### src/rtl/tc_vec_abs_pipe.sv
// Two-stage pipelined two's-complement magnitude unit with per-lane precision and chunk-level borrow chaining.
// Optional most-negative overflow detection is enabled by defining TC_OVF_DETECT_EN.
module tc_vec_abs_pipe #(
  parameter int DATA_W  = 32,
  parameter int CHUNK_W = 8,
  parameter int NCHUNK  = DATA_W / CHUNK_W
) (
  input  logic              clk,
  input  logic              rst_n,
  input  logic              in_valid,
  output logic              in_ready,
  input  logic [DATA_W-1:0] in_a,
  input  logic [1:0]        in_prec,
  input  logic              in_signed,
  output logic              out_valid,
  input  logic              out_ready,
  output logic [DATA_W-1:0] out_mag,
  output logic [NCHUNK-1:0] out_sign,
  output logic [1:0]        out_prec,
  output logic [NCHUNK-1:0] out_ovf
);

  // Widest selectable precision is the whole vector: 2 for 32 bits, 3 for 64 bits.
  localparam logic [1:0] MAXP = 2'($clog2(NCHUNK));

  function automatic logic [1:0] effPrec(input logic [1:0] p);
    return (p > MAXP) ? MAXP : p;
  endfunction

  function automatic int laneMask(input logic [1:0] p);
    return (1 << effPrec(p)) - 1;
  endfunction

  // Find-first-one negation: bits up to and including the lowest one pass, higher bits invert.
  function automatic logic [CHUNK_W-1:0] ffoNeg(input logic [CHUNK_W-1:0] v);
    logic                seen;
    logic [CHUNK_W-1:0]  r;
    seen = 1'b0;
    r    = '0;
    for (int i = 0; i < CHUNK_W; i++) begin
      r[i] = v[i] ^ seen;
      seen = seen | v[i];
    end
    return r;
  endfunction

  logic              s1_ready, s2_ready;

  logic              s1_valid_q, s1_valid_d;
  logic [DATA_W-1:0] s1_a_q;
  logic [1:0]        s1_prec_q;
  logic [NCHUNK-1:0] s1_sign_q, s1_sign_d;
  logic [NCHUNK-1:0] s1_any_q, s1_any_d;
  logic [DATA_W-1:0] s1_x0_q, s1_x0_d;
  logic [DATA_W-1:0] s1_x1_q, s1_x1_d;

  logic              out_valid_q, out_valid_d;
  logic [DATA_W-1:0] mag_q, mag_d;
  logic [NCHUNK-1:0] sign_q;
  logic [1:0]        prec_q;

  logic [NCHUNK-1:0] cin_w;
  logic [NCHUNK:0]   chain_w;

  assign s2_ready = !out_valid_q || out_ready;
  assign s1_ready = !s1_valid_q || s2_ready;
  assign in_ready = s1_ready;

  assign s1_valid_d  = s1_ready ? in_valid : s1_valid_q;
  assign out_valid_d = s2_ready ? s1_valid_q : out_valid_q;

  // Stage 1 precompute: lane sign from the lane's top chunk, plus both candidate chunk results.
  always_comb begin
    s1_sign_d = '0;
    s1_any_d  = '0;
    s1_x0_d   = '0;
    s1_x1_d   = '0;
    for (int k = 0; k < NCHUNK; k++) begin
      s1_any_d[k]                      = |in_a[k*CHUNK_W +: CHUNK_W];
      s1_x0_d[k*CHUNK_W +: CHUNK_W]    = ffoNeg(in_a[k*CHUNK_W +: CHUNK_W]);
      s1_x1_d[k*CHUNK_W +: CHUNK_W]    = ~in_a[k*CHUNK_W +: CHUNK_W];
      s1_sign_d[k] = in_signed &
                     in_a[(k | laneMask(in_prec))*CHUNK_W + CHUNK_W - 1];
    end
  end

  // Stage 2: OR-carry prefix restarts at the lowest chunk of every lane.
  always_comb begin
    cin_w      = '0;
    chain_w    = '0;
    mag_d      = '0;
    for (int k = 0; k < NCHUNK; k++) begin
      cin_w[k]       = ((k & laneMask(s1_prec_q)) == 0) ? 1'b0 : chain_w[k];
      chain_w[k+1]   = cin_w[k] | s1_any_q[k];
      if (s1_sign_q[k]) begin
        mag_d[k*CHUNK_W +: CHUNK_W] = cin_w[k] ? s1_x1_q[k*CHUNK_W +: CHUNK_W]
                                               : s1_x0_q[k*CHUNK_W +: CHUNK_W];
      end else begin
        mag_d[k*CHUNK_W +: CHUNK_W] = s1_a_q[k*CHUNK_W +: CHUNK_W];
      end
    end
  end

  always_ff @(posedge clk or negedge rst_n) begin
    if (!rst_n) begin
      s1_valid_q <= 1'b0;
      s1_a_q     <= '0;
      s1_prec_q  <= '0;
      s1_sign_q  <= '0;
      s1_any_q   <= '0;
      s1_x0_q    <= '0;
      s1_x1_q    <= '0;
    end else begin
      s1_valid_q <= s1_valid_d;
      if (in_valid && s1_ready) begin
        s1_a_q    <= in_a;
        s1_prec_q <= in_prec;
        s1_sign_q <= s1_sign_d;
        s1_any_q  <= s1_any_d;
        s1_x0_q   <= s1_x0_d;
        s1_x1_q   <= s1_x1_d;
      end
    end
  end

  always_ff @(posedge clk or negedge rst_n) begin
    if (!rst_n) begin
      out_valid_q <= 1'b0;
      mag_q       <= '0;
      sign_q      <= '0;
      prec_q      <= '0;
    end else begin
      out_valid_q <= out_valid_d;
      if (s1_valid_q && s2_ready) begin
        mag_q  <= mag_d;
        sign_q <= s1_sign_q;
        prec_q <= s1_prec_q;
      end
    end
  end

  assign out_valid = out_valid_q;
  assign out_mag   = mag_q;
  assign out_sign  = sign_q;
  assign out_prec  = prec_q;

`ifdef TC_OVF_DETECT_EN
  localparam logic [CHUNK_W-1:0] CHUNK_MIN = {1'b1, {(CHUNK_W-1){1'b0}}};

  logic [NCHUNK-1:0] ovf_q, ovf_d;

  // A signed lane overflows when its top chunk is 0x80 and every lower chunk of the lane is zero.
  always_comb begin
    ovf_d = '0;
    for (int k = 0; k < NCHUNK; k++) begin
      ovf_d[k] = s1_sign_q[k];
      for (int j = 0; j < NCHUNK; j++) begin
        if (j >= (k & ~laneMask(s1_prec_q)) && j <= (k | laneMask(s1_prec_q))) begin
          if (j == (k | laneMask(s1_prec_q))) begin
            ovf_d[k] = ovf_d[k] & (s1_a_q[j*CHUNK_W +: CHUNK_W] == CHUNK_MIN);
          end else begin
            ovf_d[k] = ovf_d[k] & !s1_any_q[j];
          end
        end
      end
    end
  end

  always_ff @(posedge clk or negedge rst_n) begin
    if (!rst_n) begin
      ovf_q <= '0;
    end else if (s1_valid_q && s2_ready) begin
      ovf_q <= ovf_d;
    end
  end

  assign out_ovf = ovf_q;
`else
  assign out_ovf = '0;
`endif

endmodule

### config.mk
export PLATFORM = ihp-sg13g2
export DESIGN_NAME = tc_vec_abs_pipe
export DESIGN_NICKNAME = d
export VERILOG_FILES = /design/src/rtl/tc_vec_abs_pipe.sv
export SDC_FILE = /design/constraint.sdc
export NUM_CORES = 1
export LEC_CHECK = 0
export ABC_AREA = 1
export CORE_MARGIN = 22
export CORE_UTILIZATION = 40
export CTS_CLUSTER_DIAMETER = 100
export DETAILED_ROUTE_END_ITERATION = 6
export DONT_BUFFER_PORTS = 1
export GPL_ROUTABILITY_DRIVEN = 1
export PLACE_DENSITY = 0.57
export SETUP_SLACK_MARGIN = 0.02
export SLEW_MARGIN = 20
export SYNTH_ARGS = -nofsm -noshare
export SYNTH_HDL_FRONTEND = slang
export SYNTH_SLANG_ARGS = --single-unit
### constraint.sdc
create_clock -name clk -period 0.9 [get_ports clk]
set_clock_uncertainty 0.15 [all_clocks]
set_input_delay 0.18 -clock clk [delete_from_list [all_inputs] [get_ports clk]]
set_output_delay 0.18 -clock clk [all_outputs]
set_load 0.01 [all_outputs]
==> results of run 1 <==
worst max-delay path, cell delays in order:
cell,delay [ns]
dlygate4sd3_1,0.42
nor2_2,0.09
nand3_1,0.14
nor3_2,0.15
nand3_1,0.13
nand2_1,0.09
o21ai_1,0.06
cell type report:
type	instances	area share, %
inverters	108	4.05
multi-input cells	388	24.7
tie cells	4	0.180
flip-flops and latches	133	40.8
clock buffers	50	9.35
clock inverters	5	0.168
repair buffers	176	20.8
layout by cell type, fill, tap and decap left out, drive strengths merged, types with 3 or more instances in the layout:
master	n
inv	113
a21o	25
o21ai	82
dlygate4sd3	31
a21oi	86
nor3	5
nand3	36
buf	189
a22oi	15
mux2	3
nor2	51
tielo	4
nand2	76
dfrbpq	133
nand3b	4
dlygate4sd2	6
worst max path at each step:
stage,to,depth (start not counted)
floorplan,s1_sign_q[1],8
global placement,s1_sign_q[3],8
detailed placement,s1_sign_q[3],8
CTS,s1_a_q[5],9
global route,s1_a_q[5],9
finish,s1_any_q[0],7
sequential cells by signal (all words and copies together), names as in the netlist, 3 cells and up:
signal and count:
out_mag 32, s1_x1_q 24, s1_any_q 3, s1_x0_q 28
s1_sign_q 4, s1_a_q 32, out_sign 4
cells by family after synthesis:
group / count (synthesis) / synth area share, %
compound gates: 208 / 18.1
other cells: 1 / 0.0655
flops: 133 / 58.8
mux: 3 / 0.491
simple gates: 176 / 12.9
buf+inv: 146 / 9.55
xor+xnor: 1 / 0.131
metal layers:
metal / global-route usage [%] / vias to the layer above / part of all wire [%]
Metal4: 0 / 0 / 1.1
Metal1: - / 2675 / -
Metal3: 10.7 / 58 / 42
Metal2: 17.5 / 2297 / 57
Metal5: 0 / - / 0
Yosys cell counts:
cell      number
a21o_1        25
a21oi_1       86
a22oi_1       15
buf_1         14
buf_2          8
buf_4         10
buf_8          6
dfrbpq_1     133
inv_1        105
inv_2          2
inv_4          1
mux2_1         3
nand2_1       75
nand2_2        1
nand2b_1       2
nand3_1       36
nand3b_1       4
nand4_1        1
nor2_1        46
nor2_2         5
nor2b_1        1
nor3_1         2
nor3_2         3
o21ai_1       82
tielo          1
xnor2_1        1
report_power, final:
| group | switching (W) | total, W | internal [W] |
|---|---|---|---|
| clock network | 0.00216 | 0.00745 | 0.00529 |
| logic | 0.00133 | 0.00308 | 0.00175 |
| registers | 0.000616 | 0.0102 | 0.00953 |
| total | 0.00411 | 0.0207 | 0.0166 |
stage by stage:
| step | setup WS, ns | TNS [ns] | power, W |
|---|---|---|---|
| CTS | -0.217 | -20.09 | 0.0203 |
| floorplan | -0.155 | -12.91 | 0.0113 |
| detailed placement | -0.249 | -21.53 | 0.0120 |
| global route | -0.331 | -38.32 | 0.0215 |
| finish | -0.267 | -27.54 | 0.0207 |
| global placement | -0.259 | -22.23 | 0.0120 |
timing repair:
action	CTS	global route
setup endpoints to repair	173	173
pin swaps	37	36
setup buffers	13	18
hold endpoints to repair	228	77
cloned	0	0
hold buffers	32	5
gates resized for setup	149	85
==> out/qor.csv, run 1 <==
stage,metric,value,unit
setup_path,r2r setup slk,-0.26,ns
die,I/O pin count,83,
synth,Synth top area share,58.8,%
layout,Fillers,1348,
sta,RSZ-0062 raised after global routing,true,
global_route,largest net degree at the start of global routing,134,
layout,fin cells,864,
layout,n_diodes,0,
sta,crit share post-route,130,%
layout,Final Util,59.9,%
synth,Post-Syn Instances,668,
setup_path,Worst EP arrival,1.27,ns
detailed_routing,DR DRC count,0,
detailed_routing,drt wl/cell,26.2,um
setup_path,Setup crit end kind,flip-flop,
hold_path,HP Class,primary input to asynchronous set/reset pin,
die,num rows,43,
die,die height,210,um
clock_tree,CTS tree,done,
status,status,"complete, but fails checks",
die,Die Area,44300,um2
die,Initial Util,41.0,%
synth,Yosys warning total,1,
layout,area of the multi-input gates,3990,um2
placement,GPL Wtd Cong,0.508,
detailed_routing,routed wire length,22700,um
placement,hpwl dp,15200,um
global_route,initial antenna violation count,0,
clock_tree,Max H-tree Level,5,
global_route,GRT Total Usage,6.86,%
layout,fraction of layout cells with a size suffix above 1,34.3,%
setup_path,Worst R2R Path Depth,8,
power,worst vdd ir,32.5,mV
placement,placed cells,747,
setup_path,crit path max fanout,4,
sta,Max Clock Freq,857,MHz
setup_path,capture point of the worst reg-to-reg path,s1_a_q[28],
sta,Final setup viols,143,
status,violated checks,"hold timing, fanout limit, setup timing",
layout,final net count,899,
sta,Hold Fails Final Rpt,140,
sta,WHS,-0.229,ns
clock_tree,Clk Tree Root Cell,buf_8,
clock_tree,clk buf depth,3,
synth,Synth cell types,26,
detailed_routing,initial DRC count,221,
detailed_routing,First-pass DRT Iterations,4,
detailed_routing,Via density,5.82,
global_route,GRT overflow,0,
sta,final worst setup slack,-0.267,ns
placement,port buffer count,0,
sta,max-slew violation count,0,
detailed_routing,Metal3 WL,9570,um
placement,"Cell Area, Placed",12200,um2
setup_path,Setup crit start kind,primary input,
detailed_routing,routed vias,5030,
sta,Final min period,1.17,ns
detailed_routing,DRT antenna net count,0,
synth,Yosys top cell by area,dfrbpq_1,
clock_tree,Clock transition at path regs,0.03,ns
synth,#FFs+latches synth,133,
clock_tree,clock latency on the worst-skew pair,0.37,ns
synth,post-synthesis sequential area ratio,58.8,%
die,CORE AREA,27000,um2
synth,Mapped Area,11100,um2
layout,Layout area overhead,45.9,%
detailed_routing,Metal4 routed WL,253,um
setup_path,Critical Path Source,in_a[0],
power,Power per Cell Area,1280,nW/um2
clock_tree,TritonCTS Buffers,49,
clock_tree,clk sink count,133,
sta,Max transition margin,92.9,%
detailed_routing,Metal2 Routed Length,12800,um
global_route,first-pass GRT wire length,35000,um
synth,ranking of synthesized cells by area,"dfrbpq_1 (59%), a21oi_1 (7.0%), o21ai_1 (6.7%)",
power,Pleak,847,nW
setup_path,launch point of the worst reg-to-reg path,out_valid,
layout,fin area,16200,um2
die,Tap Cells,0,
die,DIE WIDTH,210,um
synth,Syn Area/Cell,16.6,um2
global_route,vias in the first global route,5282,
layout,Register Area,6590,um2
setup_path,Worst Path Required,1.00,ns
setup_path,"Worst Path Class, Setup",primary input to flip-flop,
sta,pins over their fanout limit,1,
flow_run,Max-Cap Viols,0,
sta,Worst Tran Pin Value,0.177,ns
Note: power is estimated with default switching activity, not from simulation.
==> run 2: changes to the inputs <==
--- a/config.mk
+++ b/config.mk
@@ -6,13 +6,15 @@
 export NUM_CORES = 1
 export LEC_CHECK = 0
 export ABC_AREA = 1
+export CELL_PAD_IN_SITES_DETAIL_PLACEMENT = 1
+export CELL_PAD_IN_SITES_GLOBAL_PLACEMENT = 1
 export CORE_MARGIN = 22
 export CORE_UTILIZATION = 40
 export CTS_CLUSTER_DIAMETER = 100
 export DETAILED_ROUTE_END_ITERATION = 6
 export DONT_BUFFER_PORTS = 1
 export GPL_ROUTABILITY_DRIVEN = 1
-export PLACE_DENSITY = 0.57
+export PLACE_DENSITY = 0.69
 export SETUP_SLACK_MARGIN = 0.02
 export SLEW_MARGIN = 20
 export SYNTH_ARGS = -nofsm -noshare
==> constraint.sdc (replaced) <==
create_clock -name clk -period 0.9 [get_ports clk]
set_clock_uncertainty 0.15 [all_clocks]
set_input_delay 0.27 -clock clk [delete_from_list [all_inputs] [get_ports clk]]
set_output_delay 0.27 -clock clk [all_outputs]
set_load 0.01 [all_outputs]
==> out/qor.csv, run 2 (synthesis results as in run 1) <==
stage,metric,value,unit
global_route,vias in the first global route,5725,
clock_tree,CTS tree,done,
placement,placed cells,753,
layout,most frequent cells in the layout,"inv_1 (99), dfrbpq_1 (95), o21ai_1 (82)",
setup_path,r2r setup slk,-0.30,ns
status,status,"complete, but fails checks",
detailed_routing,routed vias,5246,
detailed_routing,DRT antenna net count,0,
die,Tap Cells,0,
sta,Max transition margin,92.6,%
layout,Fillers,1618,
layout,"commonest non-fill, non-tap cell in the layout",inv_1,
sta,Max Clock Freq,833,MHz
power,Internal,0.0164,W
global_route,GRT Total Usage,7.77,%
setup_path,Worst Path Required,0.99,ns
die,num rows,43,
detailed_routing,First-pass DRT Iterations,4,
clock_tree,Clock transition at path regs,0.02,ns
flow_run,Max-Cap Viols,0,
layout,Layout area overhead,45.8,%
die,die height,210,um
detailed_routing,routed wire length,25800,um
power,Clk pwr share,36.4,%
placement,hpwl dp,16800,um
detailed_routing,Via density,5.97,
global_route,initial antenna violation count,0,
setup_path,Setup crit end kind,flip-flop,
power,sw power,0.00407,W
hold_path,HP Class,primary input to asynchronous set/reset pin,
setup_path,crit path max fanout,7,
power,Power per Cell Area,1270,nW/um2
die,CORE AREA,27000,um2
sta,Worst Tran Pin Value,0.186,ns
global_route,first-pass GRT wire length,39700,um
clock_tree,clk buf depth,3,
detailed_routing,initial DRC count,223,
setup_path,Worst EP arrival,1.29,ns
layout,final net count,913,
status,violated checks,"hold timing, fanout limit, setup timing",
sta,max-slew violation count,0,
clock_tree,Clk Tree Root Cell,buf_8,
sta,Final setup viols,173,
power,Switching Fraction,19.9,%
power,combinational share of power,14.3,%
setup_path,cell mode on critical path,buf_16,
layout,Register Area,6580,um2
die,Die Area,44300,um2
setup_path,Worst path max stage delay,0.18,ns
setup_path,Setup crit start kind,flip-flop,
setup_path,"delay-heaviest family, CP",buffers and inverters,
detailed_routing,DR DRC count,0,
die,I/O pin count,83,
layout,fin cells,878,
global_route,GRT overflow,0,
setup_path,CP Buf/Inv Count,6,
global_route,largest net degree at the start of global routing,134,
clock_tree,TritonCTS Buffers,49,
power,sequential share of power,49.4,%
clock_tree,Max H-tree Level,5,
sta,WHS,-0.127,ns
power,Pleak,761,nW
sta,RSZ-0062 raised after global routing,true,
placement,GPL Wtd Cong,0.504,
clock_tree,clock latency on the worst-skew pair,0.37,ns
die,DIE WIDTH,210,um
die,Initial Util,41.0,%
placement,port buffer count,0,
setup_path,CP max-delay cell,dfrbpq_2,
setup_path,"Worst Path Class, Setup",flip-flop to flip-flop,
sta,Hold Fails Final Rpt,135,
sta,final worst setup slack,-0.301,ns
sta,Final min period,1.20,ns
detailed_routing,drt wl/cell,29.3,um
clock_tree,clk sink count,133,
layout,area of the multi-input gates,3840,um2
power,worst vdd ir,38.8,mV
layout,n_diodes,0,
layout,fraction of layout cells with a size suffix above 1,31.2,%
sta,pins over their fanout limit,1,
sta,crit share post-route,133,%
setup_path,CP cell instances,"nand3_1, buf_1, nand2_2, buf_8, buf_16, inv_16, buf_16, buf_16, nand3b_1, o21ai_1",
==> run 2: timing repair <==
action	CTS	global route
endpoints found under the setup margin	173	173
endpoints found under the hold margin	154	47
pin swaps	37	25
setup buffers	20	16
resized for setup	165	42
hold buffers	36	1
==> run 2: final cells by class <==
| class | instances | area share (%) |
|---|---|---|
| Sequential cell | 133 | 40.8 |
| Clock buffer | 50 | 9.36 |
| Tie cell | 4 | 0.180 |
| Inverter | 108 | 4.20 |
| Multi-Input combinational cell | 388 | 23.8 |
| Timing Repair Buffer | 190 | 21.6 |
| Clock inverter | 5 | 0.169 |
==> run 2: metal layers <==
metal	track usage, %	routed length (um)	up-vias
Metal5	0	0	-
Metal4	0	244	0
Metal3	11.9	10800	35
Metal2	20.1	14700	2487
Metal1	-	-	2724
==> run 2: path summary, 6_finish.rpt <==
check                            startpoint     endpoint  depth (start not counted)
worst min-delay path                  rst_n  s1_x1_q[12]                          0
max in group asynchronous             rst_n  s1_x1_q[24]                          0
worst max-delay path             s1_valid_q   s1_x0_q[9]                         10
worst min register to register  s1_x1_q[17]  s1_x1_q[17]                          2
min in group clk                  out_ready    out_valid                          4
worst max register to register   s1_valid_q   s1_x0_q[9]                         10
==> run 2: per-stage QoR <==
step / utilization, % / setup TNS [ns] / instance area [um2] / setup WS, ns / power [W]
3_3_place_gp: 45.6 / -28.44 / 12300 / -0.300 / 0.0120
5_1_grt: 59.8 / -41.60 / 16200 / -0.360 / 0.0212
6_report: 59.8 / -31.14 / 16200 / -0.301 / 0.0205
2_1_floorplan: - / -21.80 / 11600 / -0.232 / 0.0113
4_1_cts: 58.9 / -32.80 / 15900 / -0.302 / 0.0205
3_5_place_dp: 45.7 / -33.53 / 12300 / -0.500 / 0.0121
==> run 2: power groups by stage <==
stage	clock (W)	combinational (W)	sequential [W]
after CTS	0.00752	0.00281	0.0102
after global placement	0	0.00197	0.0101
final	0.00745	0.00292	0.0101
after global routing	0.00781	0.00318	0.0102
after detailed placement	0	0.00204	0.0101
after floorplan	0	0.00146	0.00986
==> run 3: changes to the inputs <==
--- a/config.mk
+++ b/config.mk
@@ -8,6 +8,7 @@
 export ABC_AREA = 1
 export CELL_PAD_IN_SITES_DETAIL_PLACEMENT = 1
 export CELL_PAD_IN_SITES_GLOBAL_PLACEMENT = 1
+export CORE_ASPECT_RATIO = 2
 export CORE_MARGIN = 22
 export CORE_UTILIZATION = 40
 export CTS_CLUSTER_DIAMETER = 100
@@ -15,6 +16,7 @@
 export DONT_BUFFER_PORTS = 1
 export GPL_ROUTABILITY_DRIVEN = 1
 export PLACE_DENSITY = 0.69
+export REMOVE_ABC_BUFFERS = 1
 export SETUP_SLACK_MARGIN = 0.02
 export SLEW_MARGIN = 20
 export SYNTH_ARGS = -nofsm -noshare
==> out/qor.csv, run 3 (synthesis results as in run 1) <==
stage,metric,value,unit
layout,fin area,16500,um2
clock_tree,Max H-tree Level,5,
detailed_routing,initial DRC count,207,
clock_tree,CTS tree,done,
sta,Max Clock Freq,835,MHz
clock_tree,clk buf depth,3,
detailed_routing,routed vias,5307,
layout,"commonest non-fill, non-tap cell in the layout",inv_1,
die,DIE WIDTH,162,um
setup_path,Worst Path Required,1.00,ns
power,Pleak,784,nW
die,I/O pin count,83,
sta,Worst Tran Pin Value,0.515,ns
sta,Final min period,1.20,ns
die,Tap Cells,0,
setup_path,CP cell instances,"nand3_1, buf_2, nand2_2, buf_2, buf_8, buf_16, buf_1, nor2_2, a21o_1",
layout,most frequent cells in the layout,"inv_1 (102), dfrbpq_1 (91), o21ai_1 (82)",
die,die height,279,um
layout,final net count,914,
setup_path,"delay-heaviest family, CP",buffers and inverters,
detailed_routing,DR DRC count,0,
placement,hpwl dp,16800,um
setup_path,CP Buf/Inv Count,5,
die,num rows,62,
sta,crit share post-route,133,%
layout,fraction of layout cells with a size suffix above 1,36.9,%
layout,Fillers,1649,
global_route,first-pass GRT wire length,40600,um
placement,port buffer count,0,
sta,pins over their fanout limit,2,
layout,n_diodes,0,
die,CORE AREA,27600,um2
die,Die Area,45200,um2
global_route,initial antenna violation count,0,
clock_tree,TritonCTS Buffers,49,
sta,RSZ-0062 raised after global routing,true,
sta,max-slew violation count,0,
die,Initial Util,40.2,%
setup_path,Worst path max stage delay,0.18,ns
detailed_routing,Via density,6.04,
setup_path,CP max-delay cell,dfrbpq_1,
flow_run,Max-Cap Viols,0,
clock_tree,clock latency on the worst-skew pair,0.37,ns
sta,Max transition margin,79.5,%
clock_tree,clk sink count,133,
hold_path,HP Class,primary input to asynchronous set/reset pin,
sta,Final setup viols,192,
detailed_routing,DRT antenna net count,0,
global_route,GRT overflow,0,
status,status,"complete, but fails checks",
sta,final worst setup slack,-0.297,ns
power,Power per Cell Area,1260,nW/um2
setup_path,Setup crit end kind,flip-flop,
power,worst vdd ir,14.7,mV
setup_path,Setup crit start kind,flip-flop,
detailed_routing,routed wire length,26700,um
global_route,GRT Total Usage,8.01,%
layout,Layout area overhead,49.3,%
setup_path,crit path max fanout,8,
placement,dpl ws,-0.346,ns
detailed_routing,drt wl/cell,30.4,um
setup_path,cell mode on critical path,buf_2,
clock_tree,Clk Tree Root Cell,buf_8,
status,violated checks,"hold timing, fanout limit, setup timing",
setup_path,Worst EP arrival,1.30,ns
sta,Hold Fails Final Rpt,85,
sta,WHS,-0.122,ns
detailed_routing,First-pass DRT Iterations,4,
setup_path,"Worst Path Class, Setup",flip-flop to flip-flop,
placement,"Cell Area, Placed",12100,um2
global_route,vias in the first global route,5552,
global_route,largest net degree at the start of global routing,134,
clock_tree,Clock transition at path regs,0.03,ns
placement,GPL Wtd Cong,0.507,
run 3: cell count changes in the layout (fill, tap and decap cells not counted), moves of 7 or more:
cell / delta
a21oi_1: -33
nand2_1: +7
nor2_1: -12
nor2_2: +12
buf_1: -12
a21oi_2: +33
nand2_2: -7
run 3: power breakdown:
part | internal (W) | switching [W]
logic | 0.00181 | 0.00146
registers | 0.00953 | 0.000626
clock network | 0.00528 | 0.00220
run 3: final timing paths:
kind,start,to,slack [ns],cells after the start
worst max-delay path,s1_valid_q,s1_a_q[18],-0.30,9
worst min-delay path,rst_n,s1_a_q[19],-0.12,0
worst max register to register,s1_valid_q,s1_a_q[18],-0.30,9
worst min register to register,s1_a_q[3],s1_a_q[3],0.14,2
max in group asynchronous,rst_n,out_mag[17],-0.14,1
min in group clk,in_a[30],s1_x1_q[30],0.02,4
run 3: worst register-to-register path: cells and delay by family, from the launching register on:
kind	cells	stage delay [ns]
buf+inv	5	0.46
simple gates	3	0.19
flops	1	0.18
compound gates	1	0.10
run 3: metal layers:
layer | routed length [um] | vias to the layer above | global-route usage (%)
Metal1 | - | 2710 | -
Metal5 | 0 | - | 0
Metal3 | 10400 | 62 | 10.7
Metal4 | 263 | 0 | 0.0405
Metal2 | 16100 | 2535 | 22.7
run 3: through the flow:
| step | hold slack, ns | total power (W) | cells | setup TNS, ns | util, % |
|---|---|---|---|---|---|
| floorplan | 0.116 | 0.0109 | 633 | -186.10 | - |
| global placement | 0.126 | 0.0119 | 750 | -30.16 | 44.0 |
| detailed placement | 0.132 | 0.0120 | 750 | -32.99 | 44.0 |
| CTS | -0.109 | 0.0207 | 870 | -27.15 | 58.7 |
| global route | -0.0533 | 0.0217 | 878 | -47.62 | 60.0 |
| finish | -0.122 | 0.0209 | 878 | -33.56 | 60.0 |
run 3: area by class of cell:
type / instances / area (um2) / area share (%)
inverters: 108 / 642 / 3.88
clock inverters: 5 / 27.2 / 0.165
repair buffers: 191 / 3710 / 22.4
flip-flops and latches: 133 / 6590 / 39.8
tie cells: 4 / 29.0 / 0.175
clock buffers: 49 / 1500 / 9.09
multi-input cells: 388 / 4040 / 24.4
run 3: timing repair:
| action | 4_1_cts | 5_1_grt |
|---|---|---|
| hold buffers | 37 | 1 |
| endpoints found under the hold margin | 152 | 19 |
| gates resized for setup | 241 | 57 |
| pin swaps | 50 | 15 |
| setup buffers | 32 | 13 |
| setup endpoints to repair | 171 | 173 |
